File: src/rtl/tinytpu_pkg.sv
// Shared types and elaboration-time helpers for the serial tinytpu matrix-multiply core.
package tinytpu_pkg;

  typedef enum logic [2:0] {
    S_IDLE,
    S_LOAD,
    S_READY,
    S_COMPUTE,
    S_TX
  } state_e;

  // Counter width that stays at least one bit wide for tiny ranges.
  function automatic int clog2_min1(input int v);
    return (v <= 2) ? 1 : $clog2(v);
  endfunction

  // Accumulator wide enough that N full-scale products can never overflow.
  function automatic int acc_w(input int d_w, input int n);
    return 2 * d_w + $clog2(n);
  endfunction

endpackage

File: src/rtl/tinytpu_mac.sv
// Single multiply-accumulate slice: D_W x D_W product, sign/zero extended, ACC_W accumulator.
module tinytpu_mac #(
  parameter int D_W   = 8,
  parameter int ACC_W = 17
) (
  input  logic             clk,
  input  logic             rst,
  input  logic             i_en,
  input  logic             i_clr,
  input  logic             i_signed,
  input  logic [D_W-1:0]   i_a,
  input  logic [D_W-1:0]   i_b,
  output logic [ACC_W-1:0] o_sum
);

  logic signed [D_W:0]     w_a_ext;
  logic signed [D_W:0]     w_b_ext;
  logic signed [ACC_W-1:0] w_prod;
  logic [ACC_W-1:0]        r_acc;

  // One extra top bit turns both modes into a single signed multiply.
  assign w_a_ext = {i_signed & i_a[D_W-1], i_a};
  assign w_b_ext = {i_signed & i_b[D_W-1], i_b};
  assign w_prod  = ACC_W'(w_a_ext) * ACC_W'(w_b_ext);
  assign o_sum   = i_clr ? $unsigned(w_prod) : r_acc + $unsigned(w_prod);

  always_ff @(posedge clk) begin
    // NOTE: sequential state uses non-blocking assignments so every register samples pre-edge values.
    if (rst) begin
      r_acc <= '0;
    end else if (i_en) begin
      r_acc <= o_sum;
    end
  end

endmodule

File: src/rtl/tinytpu_serial_mmu.sv
// Serial-link NxN matrix multiplier: loads X and Y bit-serially, computes Z = X*Y on one MAC,
// and streams Z back under host flow control.
module tinytpu_serial_mmu
  import tinytpu_pkg::*;
#(
  parameter int D_W   = 8,
  parameter int N     = 2,
  parameter int LANES = 1
) (
  input  logic             clk,
  input  logic             rst,
  input  logic [LANES-1:0] data_in_x,
  input  logic [LANES-1:0] data_in_y,
  input  logic             load_en,
  input  logic             init,
  input  logic             signed_mode,
  input  logic             tx_en,
  output logic [LANES-1:0] data_out_z,
  output logic             tx_ready,
  output logic             busy
);

  localparam int ACC_W = acc_w(D_W, N);
  localparam int NN    = N * N;
  localparam int XW    = NN * D_W;
  localparam int ZW    = NN * ACC_W;
  localparam int LB    = XW / LANES;
  localparam int TB    = ZW / LANES;
  localparam int IW    = clog2_min1(N);
  localparam int EW    = clog2_min1(NN);
  localparam int BW    = clog2_min1(TB);
  localparam logic [IW-1:0] N_LAST = IW'(N - 1);

  if (N < 2) begin : g_chk_n
    $error("tinytpu_serial_mmu: N must be at least 2");
  end
  if ((XW % LANES) != 0) begin : g_chk_x_lanes
    $error("tinytpu_serial_mmu: LANES must divide N*N*D_W");
  end
  if ((ZW % LANES) != 0) begin : g_chk_z_lanes
    $error("tinytpu_serial_mmu: LANES must divide N*N*ACC_W");
  end

  state_e           r_state, w_state_next;
  logic [XW-1:0]    r_x, r_y;
  logic [ZW-1:0]    r_z, w_z_wr, w_z_shift;
  logic [LANES-1:0] r_dout;
  logic [BW-1:0]    r_beat, w_beat_inc;
  logic [IW-1:0]    r_i, r_j, r_k;
  logic             r_signed;

  logic             w_load_acc, w_start, w_tx_acc;
  logic             w_k_last, w_mac_last, w_tx_last, w_computing;
  logic [EW-1:0]    w_xi, w_yi, w_zi;
  logic [D_W-1:0]   w_a, w_b;
  logic [ACC_W-1:0] w_sum;

  assign w_computing = (r_state == S_COMPUTE);
  assign w_k_last    = (r_k == N_LAST);
  assign w_mac_last  = w_k_last && (r_j == N_LAST) && (r_i == N_LAST);
  assign w_tx_last   = (r_beat == BW'(TB - 1));

  assign w_xi = EW'(r_i) * EW'(N) + EW'(r_k);
  assign w_yi = EW'(r_k) * EW'(N) + EW'(r_j);
  assign w_zi = EW'(r_i) * EW'(N) + EW'(r_j);

  // Element e (row-major) sits at the top of the shift register, earliest bit highest.
  always_comb begin
    // NOTE: every signal written here gets a default first, so no path infers a latch.
    w_a    = '0;
    w_b    = '0;
    w_z_wr = r_z;
    for (int e = 0; e < NN; e++) begin
      if (w_xi == EW'(e)) w_a = r_x[XW-1-e*D_W -: D_W];
      if (w_yi == EW'(e)) w_b = r_y[XW-1-e*D_W -: D_W];
      if (w_zi == EW'(e)) w_z_wr[ZW-1-e*ACC_W -: ACC_W] = w_sum;
    end
  end

  assign w_z_shift = r_z << LANES;

  tinytpu_mac #(
    .D_W   (D_W),
    .ACC_W (ACC_W)
  ) u_mac (
    .clk      (clk),
    .rst      (rst),
    .i_en     (w_computing),
    .i_clr    (r_k == '0),
    .i_signed (r_signed),
    .i_a      (w_a),
    .i_b      (w_b),
    .o_sum    (w_sum)
  );

  always_comb begin
    w_state_next = r_state;
    w_load_acc   = 1'b0;
    w_beat_inc   = r_beat + BW'(1);
    w_start      = 1'b0;
    w_tx_acc     = 1'b0;
    case (r_state)
      S_IDLE: begin
        if (load_en) begin
          w_load_acc = 1'b1;
          w_beat_inc = BW'(1);
        end
      end
      S_LOAD: begin
        if (load_en) w_load_acc = 1'b1;
      end
      S_READY: begin
        // init outranks a same-cycle beat; a lone beat restarts the frame.
        if (init) begin
          w_start = 1'b1;
        end else if (load_en) begin
          w_load_acc = 1'b1;
          w_beat_inc = BW'(1);
        end
      end
      S_COMPUTE: begin
        if (w_mac_last) w_state_next = S_TX;
      end
      S_TX: begin
        if (tx_en) begin
          w_tx_acc = 1'b1;
          if (w_tx_last) w_state_next = S_IDLE;
        end
      end
      default: w_state_next = S_IDLE;
    endcase
    if (w_load_acc) w_state_next = (w_beat_inc == BW'(LB)) ? S_READY : S_LOAD;
    if (w_start)    w_state_next = S_COMPUTE;
  end

  always_ff @(posedge clk) begin
    if (rst) begin
      r_state  <= S_IDLE;
      r_beat   <= '0;
      r_i      <= '0;
      r_j      <= '0;
      r_k      <= '0;
      r_dout   <= '0;
      r_signed <= 1'b0;
    end else begin
      r_state <= w_state_next;
      if (w_load_acc) r_beat <= w_beat_inc;
      if (w_start) begin
        r_signed <= signed_mode;
        r_beat   <= '0;
        r_i      <= '0;
        r_j      <= '0;
        r_k      <= '0;
      end
      if (w_computing) begin
        if (w_k_last) begin
          r_k <= '0;
          if (r_j == N_LAST) begin
            r_j <= '0;
            r_i <= w_mac_last ? '0 : r_i + IW'(1);
          end else begin
            r_j <= r_j + IW'(1);
          end
        end else begin
          r_k <= r_k + IW'(1);
        end
        if (w_mac_last) r_dout <= w_z_wr[ZW-1 -: LANES];
      end
      if (w_tx_acc) begin
        r_beat <= w_tx_last ? '0 : r_beat + BW'(1);
        r_dout <= w_tx_last ? '0 : w_z_shift[ZW-1 -: LANES];
      end
    end
  end

  always_ff @(posedge clk) begin
    // NOTE: operand/result arrays carry no reset; the FSM never exposes them before a full load/compute.
    if (!rst && w_load_acc) begin
      r_x <= (r_x << LANES) | XW'(data_in_x);
      r_y <= (r_y << LANES) | XW'(data_in_y);
    end
    if (!rst && w_computing && w_k_last) begin
      r_z <= w_z_wr;
    end else if (!rst && w_tx_acc) begin
      r_z <= w_z_shift;
    end
  end

  assign data_out_z = r_dout;
  assign tx_ready   = (r_state == S_TX);
  assign busy       = (r_state == S_COMPUTE) || (r_state == S_TX);

endmodule

File: config.mk
export PLATFORM = asap7
export DESIGN_NAME = tinytpu_serial_mmu
export DESIGN_NICKNAME = d
export VERILOG_FILES = /design/src/rtl/tinytpu_pkg.sv /design/src/rtl/tinytpu_mac.sv /design/src/rtl/tinytpu_serial_mmu.sv
export SDC_FILE = /design/constraint.sdc
export NUM_CORES = 1
export LEC_CHECK = 0
export ABC_AREA = 1
export BUFFER_PORTS_ARGS = -buffer_cell BUFx2_ASAP7_75t_R
export CORE_UTILIZATION = 45
export CORNER = TC
export DETAILED_ROUTE_END_ITERATION = 10
export PLACE_DENSITY = 0.71
export SYNTH_ARGS = -nofsm -noshare
export SYNTH_HDL_FRONTEND = slang
export SYNTH_HIERARCHICAL = 1
export SYNTH_MINIMUM_KEEP_SIZE = 0
export SYNTH_SLANG_ARGS = --single-unit
File: constraint.sdc
# times in ps, capacitances in fF
create_clock -name clk -period 1629 [get_ports clk]
set_input_delay 0 -clock clk [delete_from_list [all_inputs] [get_ports clk]]
set_output_delay 0 -clock clk [all_outputs]
set_load 2 [all_outputs]
==> reports/qor.yml, run 1 <==
setup_path:
  cp-end-kind: "register"
  worstPathMaxFanout: 13
  setup.worst_path.start_class: "register"
  worst_r2r_path_depth: 32
  crit_family: "adder cells"
  cp_data_required_time_ps: 1708
  critPathKind: "reg -> reg"
  crit_path_frequent_cell: "FAx1"
  timing.rr.start: "r_i"
  path_buf_inv: 5
  cp_slowest_cell: "FAx1"
  crit_start: "r_i"
  cp.arrival_ps: 1358
  cp_num_cells: 32
  critPathMaxStageDelay_ps: 126
power_and_ir_drop:
  p_per_area_mw_per_mm2: 3323
  vdd_ir_drop_max_mv: 1.289
  p_leak_uw: 0.1728
  power_frac_seq: 0.275
  internal-power_uw: 351.8
  p_comb_frac: 0.538
  switchingPower_uw: 255.1
  swShare: 0.4203
  p_clk_frac: 0.186
sta:
  slew_violations: 29
  setup_tns_ps: 0
  period_share: 0.7846
  max_freq_mhz: 782.4
  worst_slew_pin_slew_ps: 328.1
  worst_clock_skew_ps: 7.931
  setup_viol: 0
  period_needed_ps: 1278
  relSlewSlack: -0.02532
  finalHoldViolCount: 0
  rsz0062_at_grt: "no"
cts:
  cts_tree: "built"
  cts_max_level: 4
  cts_buffers: 17
  ctsResizeCount: 0
  worstSkewPairLatency_ps: 88
  clock-sinks: 164
  hold_buffers: 25
  cts-root-buf: "BUFx4"
  clkTransAtPathRegs_ps: 17
  clock_path_buffers: 2
  post-cts-setup-buffer-count: 0
layout:
  drive_gt1_frac: 0.2307
  nNetsFinal: 1540
  register_area_um2: 47.82
  utilization: 0.4689
  n_fill_cell: 1968
  area_delta_synth_final_pct: 3.512
  multi_input_area_um2: 110.2
  n_antenna_cell: 0
logic_synthesis:
  postSynthAreaPerCell_um2: 0.1183
  synth_seq_cells: 164
  synthesis.nets: 1558
  synthArstFlopShare: 0
  synth.largest_area_cell: "DFFHQNx1"
  syn-cell-area_um2: 176.5
  synthFlopType: "DFFHQNx1"
  synth-seq-area-share: 0.2710
  ys_warn_count: 33
  syn_inst: 1492
  yosysMostFrequentCell: "INVx1"
  synth_cell_type_count: 40
  netlist_top_cells_area: "DFFHQNx1 27%, OAI21x1 9.8%, NAND2x1 8.9%"
  ys_top_cells_by_count: "248 x INVx1, 180 x NAND2x1, 164 x DFFHQNx1"
  synth_top_area_frac: 0.2710
detailed_routing:
  wl_per_cell_um: 1.670
  drt_iter0_drc: 143
  via_per_inst: 6.754
  num_vias: 11030
  drt_pre_antenna_iters: 4
  finalWirelength_um: 2727
  antenna_left: 0
  drc_errors: 0
hold_path:
  hold_path_depth: 4
  hp-start: "rst"
  min_path_type: "in -> reg"
outcome:
  violations: "slew limit"
  status: "finished, violations left"
floorplanning:
  die_w_um: 21.80
  die-area_um2: 475.4
  die_h_um: 21.80
  core_area_um2: 389.5
  placementRows: 73
  start_util: 0.4530
  num_io_pins: 11
grt:
  grt_max_degree: 103
  grt_pass1_vias: 10490
  grt_use_total: 0.07265
  grt_overflow: 0
  grt_first_pass_wirelength_um: 4760
flow_run:
  max-cap-violations: 0
place:
  routabilityCongestion: 0.5397
  place_hpwl_um: 2053
  port_buffers: 10
metal layers:
metal  routed length (um)  part of all wire  vias up  track usage
M5                     28             0.010        0      0.01064
M4                    117             0.043       31      0.01357
M2                   1212              0.44     6133       0.1813
M3                   1369              0.50      304       0.1466
M7                      0                 0        -            0
M6                      0                 0        0            0
M1                      -                 -     4561            -
per-stage QoR:
step                      worst slack (ps)  hold WS [ps]  power [uW]  cells  area (um2)
after floorplan                      474.1         10.84       476.2   1492       176.5
after global placement               384.5         27.59       494.9   1576       175.0
after detailed placement             360.6         27.62       498.1   1576       175.0
after CTS                            349.8        0.2175       609.6   1633       182.7
after global routing                 289.7         1.252       631.2   1633       182.7
final                                350.8         3.526       607.1   1633       182.7
power by group through the flow:
stage               Clock (uW)  Combinational [uW]  Sequential [uW]
detailed placement           0                 327              172
global route               118                 345              168
floorplan                    0                 308              168
finish                     113                 327              167
global placement             0                 323              172
CTS                        114                 328              167
final timing paths:
path	to	slack, ps
setup / recovery	data_out_z	351
hold / removal	u_mac/r_acc[0]	4
setup reg to reg	data_out_z	351
hold reg to reg	r_x[22]	50
placed cells by master, fill, tap and decap left out, types with 3 or more instances in the layout:
cell type,n
FAx1,58
XNOR2x2,10
AND3x1,23
INVx2,7
OR3x1,23
AOI21x1,67
INVx5,3
XOR2x2,53
AND2x2,79
AOI22x1,23
NAND2x2,9
NAND3x1,12
OA21x2,88
NOR2x2,7
BUFx10,17
MAJx2,3
AO21x1,94
BUFx3,7
OAI22x1,4
NOR2x1,86
BUFx2,36
AO32x1,8
NAND2x1,180
OR2x2,4
OAI21x1,148
DFFHQNx1,164
BUFx4f,4
INVx1,247
INVx3,3
worst register-to-register path: cells and delay by family, from the launching register on:
family | cells | stage delay [ps]
flops | 1 | 94
fa+ha+maj | 7 | 511
compound gates | 13 | 300
simple gates | 7 | 218
buf+inv | 5 | 148
state kept, by name (all words and copies together), names as in the netlist:
signal / count
r_beat: 7
r_j: 1
r_state: 3
r_signed: 1
r_y: 32
r_k: 1
r_z: 68
data_out_z: 1
r_x: 32
r_i: 1
u_mac/r_acc: 17
kinds of logic after synthesis:
logic type | after synthesis | synth area share
AND/OR/NAND/NOR | 430 | 0.2250
buffers and inverters | 334 | 0.1044
flip-flops | 164 | 0.2710
AO/OA/AOI/OAI | 440 | 0.2731
adder cells (fa/ha/maj) | 61 | 0.06932
XOR/XNOR | 63 | 0.05725
layout make-up:
type / count / share of cell area
Clock inverter: 7 / 0.004629
Timing Repair Buffer: 43 / 0.01812
Tap cell: 146 / 0.02331
Clock buffer: 25 / 0.02730
Multi-Input combinational cell: 994 / 0.6035
Inverter: 254 / 0.06138
Sequential cell: 164 / 0.2618
No activity file was read; power rests on OpenSTA's default activity.
==> run 2, diff against run 1 <==
==> constraint.sdc (replaced) <==
# times in ps, capacitances in fF
create_clock -name clk -period 1200 [get_ports clk]
set_input_delay 0 -clock clk [delete_from_list [all_inputs] [get_ports clk]]
set_output_delay 0 -clock clk [all_outputs]
set_load 2 [all_outputs]
==> run 2 against run 1 <==
Net effect: fmax increased by 13%; clock power rose by 46%; highest routed layer unchanged; non-clock buffer count rose by 16; worst hold slack got worse by 0.66 ps; via count rose by 1.5%; combinational power grew 43%; critical endpoint unchanged; the run now ends clean.
==> reports/qor.yml, run 2 (synthesis gave the netlist of run 1 again) <==
setup_path:
  cp_slowest_cell: "FAx1"
  setup.worst_path.start_class: "register"
  ff2ff_setup_slack_ps: 66
  crit_family: "adder cells"
  worst_r2r_path_depth: 37
  cp-end-kind: "register"
  path_buf_inv: 8
  r2r-end: "data_out_z"
  timing.rr.start: "r_k"
  cp_data_required_time_ps: 1272
  critPathKind: "reg -> reg"
  worstPathMaxFanout: 11
  cp.arrival_ps: 1206
  critPathMaxStageDelay_ps: 92
detailed_routing:
  finalWirelength_um: 2795
  drc_errors: 0
  num_vias: 11190
  dr_wl_m4_um: 128
  drt_pre_antenna_iters: 4
  antenna_left: 0
  wl_per_cell_um: 1.695
  via_per_inst: 6.787
  m3WireLength_um: 1429
  drt_iter0_drc: 236
  wl_m2_um: 1207
  dr.max_layer_used: "M5"
grt:
  grt_use_total: 0.07437
  grt_overflow: 0
  grt_first_pass_wirelength_um: 4841
  grt_max_degree: 103
  grt_pass1_vias: 10710
outcome:
  status: "finished clean"
sta:
  finalHoldViolCount: 0
  setup_tns_ps: 0
  setup_viol: 0
  worst_clock_skew_ps: 7.926
  slew_violations: 0
  worst_slew_pin_slew_ps: 302.6
  period_share: 0.9448
  relSlewSlack: 0.05441
  max_freq_mhz: 882.1
  period_needed_ps: 1134
  rsz0062_at_grt: "no"
floorplanning:
  die_w_um: 21.80
  die_h_um: 21.80
  die-area_um2: 475.4
  placementRows: 73
  num_io_pins: 11
  start_util: 0.4530
  core_area_um2: 389.5
layout:
  top_regs: "r_z x68, r_x x32, r_y x32"
  most-common-layout-cells: "247 x INVx1, 179 x NAND2x1, 164 x DFFHQNx1"
  top_register: "r_z"
  register_area_um2: 47.82
  nNetsFinal: 1556
  instances_no_fill: 1649
  largest_reg_flops: 68
  drive_gt1_frac: 0.2395
  multi_input_area_um2: 110.3
  area_delta_synth_final_pct: 4.503
  n_fill_cell: 1902
  n_antenna_cell: 0
  final_common_cell: "INVx1"
cts:
  cts-root-buf: "BUFx4"
  clkTransAtPathRegs_ps: 18
  cts_tree: "built"
  clock-sinks: 164
  cts_max_level: 4
  clock_path_buffers: 2
  worstSkewPairLatency_ps: 88
  cts_buffers: 17
hold_path:
  hold_path_depth: 4
  min_path_type: "in -> reg"
  whs_endpoint: "u_mac/r_acc[2]"
  hp-start: "rst"
place:
  routabilityCongestion: 0.5474
  place_hpwl_um: 2093
  port_buffers: 10
  dp_cells: 1584
flow_run:
  max-cap-violations: 0
power_and_ir_drop:
  p_leak_uw: 0.1760
  p_per_area_mw_per_mm2: 4656
  vdd_ir_drop_max_mv: 1.854
  finalPower_uw: 858.6
run 2: routing by layer:
metal  track usage  vias to the layer above
M6               0                        0
M5         0.01132                        0
M3          0.1532                      303
M7               0                        -
M2          0.1804                     6265
M1               -                     4591
M4         0.01503                       32
run 2: final cells by class:
cell class	count	share of cell area
Sequential cell	164	0.2593
Multi-Input combinational cell	994	0.5981
Clock buffer	26	0.03036
Clock inverter	6	0.002925
Tap cell	146	0.02308
Inverter	254	0.06080
Timing Repair Buffer	59	0.02546
run 2: tightest hold or removal path, stage by stage:
cell     delay (ps)
BUFx2            13
BUFx2            50
AO21x1           29
AOI21x1           8
run 2: power by group:
part           leakage [uW]  internal (uW)  switching, uW
Clock               0.00908           99.9           64.7
Sequential           0.0365            203           24.8
Combinational         0.130            206            261
Total                 0.176            508            350
run 2: per-stage QoR:
stage                       util  cell area, um2  hold slack [ps]  worst slack, ps
final                     0.4734           184.4            2.868            66.28
after global routing      0.4734           184.4            2.803            12.11
after CTS                 0.4722           183.9           0.4834            5.703
after detailed placement  0.4511           175.7            27.59           -29.06
after global placement    0.4511           175.7            27.79            2.966
after floorplan                -           176.5            10.84            45.10
run 2: what timing repair did:
item / 4_1_cts / 5_1_grt
endpoints found under the setup margin: 9 / 17
pin swaps: 1 / 2
gates resized for setup: 0 / 1
endpoints found under the hold margin: 36 / 0
setup buffers: 2 / 5
hold buffers: 26 / 0
run 2: worst max-delay path by stage:
stage | startpoint | depth (start not counted) | slack, ps | end
6_report | r_k | 37 | 66 | data_out_z
5_1_grt | r_k | 37 | 12 | data_out_z
3_5_place_dp | r_k | 33 | -29 | data_out_z
3_3_place_gp | r_k | 33 | 3 | data_out_z
2_1_floorplan | r_i | 34 | 45 | data_out_z
4_1_cts | r_k | 34 | 6 | data_out_z
==> run 3, diff against run 2 <==
--- a/config.mk
+++ b/config.mk
@@ -5,12 +5,11 @@
 export SDC_FILE = /design/constraint.sdc
 export NUM_CORES = 1
 export LEC_CHECK = 0
-export ABC_AREA = 1
 export BUFFER_PORTS_ARGS = -buffer_cell BUFx2_ASAP7_75t_R
-export CORE_UTILIZATION = 45
+export CORE_UTILIZATION = 35
 export CORNER = TC
 export DETAILED_ROUTE_END_ITERATION = 10
-export PLACE_DENSITY = 0.71
+export PLACE_DENSITY = 0.61
 export SYNTH_ARGS = -nofsm -noshare
 export SYNTH_HDL_FRONTEND = slang
 export SYNTH_HIERARCHICAL = 1
==> run 3 against run 2 <==
Net effect: critical path depth down 5; fmax shrank 1.6%; non-clock buffer count down 2; worst setup slack worse by 18 ps; first-iteration DRC count up 29%; register-to-register slack worse by 18 ps; area after synthesis decreased by 3.6%; cell area down 1.9%; clock power is 23% higher; clock skew increased by 9.2 ps; combinational power fell by 2%; utilization down 9.7 points; critical path type unchanged; largest cell class unchanged.
==> reports/qor.yml, run 3 <==
sta:
  period_share: 0.9598
  setup_viol: 0
  period_needed_ps: 1152
  rsz0062_at_grt: "no"
  max_freq_mhz: 868.3
  finalHoldViolCount: 0
  worst_clock_skew_ps: 17.10
  worst_slew_pin_slew_ps: 245.3
  slew_violations: 0
  setup_tns_ps: 0
  relSlewSlack: 0.2334
grt:
  grt_overflow: 0
  grt_use_total: 0.06281
  grt_pass1_vias: 10200
  grt_max_degree: 79
  grt_first_pass_wirelength_um: 4876
floorplanning:
  start_util: 0.3538
  die_w_um: 24.04
  die-area_um2: 578.0
  placementRows: 81
  num_io_pins: 11
  core_area_um2: 480.7
  die_h_um: 24.04
detailed_routing:
  drt_pre_antenna_iters: 4
  wl_per_cell_um: 1.957
  drt_iter0_drc: 305
  via_per_inst: 7.278
  finalWirelength_um: 2940
  antenna_left: 0
  num_vias: 10930
  drc_errors: 0
logic_synthesis:
  synthFlopType: "DFFHQNx1"
  synth_cell_type_count: 42
  synth-seq-area-share: 0.2812
  yosysMostFrequentCell: "DFFHQNx1"
  netlist_top_cells_area: "DFFHQNx1 28%, AOI21x1 7.3%, AND2x2 7.3%"
  ys_warn_count: 33
  postSynthAreaPerCell_um2: 0.1274
  synth.largest_area_cell: "DFFHQNx1"
  ys_top_cells_by_count: "164 x DFFHQNx1, 156 x INVx1, 141 x AND2x2"
  synth_seq_cells: 164
  syn_inst: 1335
  synthArstFlopShare: 0
  synthesis.nets: 1401
  synth_top_area_frac: 0.2812
  syn-cell-area_um2: 170.0
flow_run:
  max-cap-violations: 0
setup_path:
  crit_family: "adder cells"
  cp_slowest_cell: "FAx1"
  path_buf_inv: 6
  critPathMaxStageDelay_ps: 87
  worstPathMaxFanout: 13
  cp-end-kind: "register"
  crit_path_frequent_cell: "FAx1"
  critPathKind: "reg -> reg"
  cp.arrival_ps: 1207
  cp_data_required_time_ps: 1255
  setup.worst_path.start_class: "register"
layout:
  n_antenna_cell: 0
  drive_gt1_frac: 0.3828
  area_delta_synth_final_pct: 6.345
  top_register: "r_z"
  top_regs: "r_z x68, r_x x32, r_y x32"
  n_fill_cell: 2208
  utilization: 0.3762
  final_common_cell: "DFFHQNx1"
  nNetsFinal: 1393
  largest_reg_flops: 68
  most-common-layout-cells: "164 x DFFHQNx1, 156 x INVx1, 141 x AND2x2"
power_and_ir_drop:
  p_leak_uw: 0.1915
  p_per_area_mw_per_mm2: 4711
  vdd_ir_drop_max_mv: 2.675
cts:
  clock-sinks: 164
  worstSkewPairLatency_ps: 88
  clock_path_buffers: 2
  cts_tree: "built"
  clkTransAtPathRegs_ps: 14
  cts_max_level: 4
  cts_buffers: 17
  cts-root-buf: "BUFx8"
place:
  place_hpwl_um: 2192
  port_buffers: 10
  routabilityCongestion: 0.5454
outcome:
  status: "finished clean"
hold_path:
  min_path_type: "in -> reg"
[run 3: cell types whose count changed in the layout (fill, tap and decap cells not counted), sizes merged, moves of 61 or more]
| cell | before | now |
|---|---|---|
| AND2 | 80 | 141 |
| INV | 260 | 161 |
| NAND2 | 189 | 99 |
| NOR2 | 93 | 30 |
| OA211 | 1 | 88 |
| OAI21 | 148 | 29 |
| XNOR2 | 10 | 73 |
[run 3: final timing paths]
kind	endpoint	cells after the start	startpoint	slack (ps)
setup / recovery	r_z[14]	32	r_k	48
hold / removal	r_x[0]	6	data_in_x	2
hold reg to reg	r_z[24]	1	r_z[24]	52
setup reg to reg	r_z[14]	32	r_k	48
[run 3: stage by stage]
stage | setup WS, ps | total power (uW) | instances | hold WS, ps | area [um2]
5_1_grt | 5.005 | 880.2 | 1502 | 0.3180 | 180.8
3_3_place_gp | 37.43 | 632.1 | 1445 | 41.00 | 170.9
3_5_place_dp | 23.31 | 635.5 | 1445 | 41.30 | 170.9
6_report | 48.29 | 851.9 | 1502 | 2.002 | 180.8
4_1_cts | 9.495 | 838.1 | 1496 | 6.335 | 180.3
2_1_floorplan | 40.41 | 591.6 | 1335 | 11.44 | 170.0
[run 3: where the power goes]
part           switching [uW]  internal [uW]
clock network            72.5            131
registers                10.6            183
logic                     241            215
[run 3: layout make-up]
type	count	area, um2	area share
Sequential cell	164	47.82	0.2645
Timing Repair Buffer	57	4.666	0.02580
Clock buffer	26	7.261	0.04015
Inverter	156	6.823	0.03773
Tap cell	162	4.724	0.02612
Clock inverter	6	0.7873	0.004354
Multi-Input combinational cell	931	108.8	0.6014
[run 3: cells by family after synthesis]
logic type               after synthesis  synth area share
AND/OR/NAND/NOR                      401            0.2162
AO/OA/AOI/OAI                        360            0.2517
flip-flops                           164            0.2812
buffers and inverters                240           0.07922
adder cells (fa/ha/maj)               80           0.08660
XOR/XNOR                              90           0.08497
[run 3: tightest hold or removal path, stage by stage]
cell and delay, ps:
BUFx2 15, BUFx2 17, BUFx2 17, AND2x2 18
BUFx2 17, AO21x1 17
[run 3: what timing repair did]
| item | CTS | global route |
|---|---|---|
| hold buffers | 19 | 1 |
| setup buffers | 0 | 5 |
| endpoints found under the hold margin | 17 | 1 |
| setup endpoints to repair | 0 | 8 |
| gates resized for setup | 0 | 0 |
[run 3: per-layer routing]
layer / global-route usage / wire length (um) / vias up
M1: - / - / 4349
M2: 0.1539 / 1274 / 6192
M3: 0.1271 / 1484 / 364
M4: 0.01344 / 150 / 27
M5: 0.01081 / 31 / 0
M6: 0 / 0 / 0
M7: 0 / 0 / -
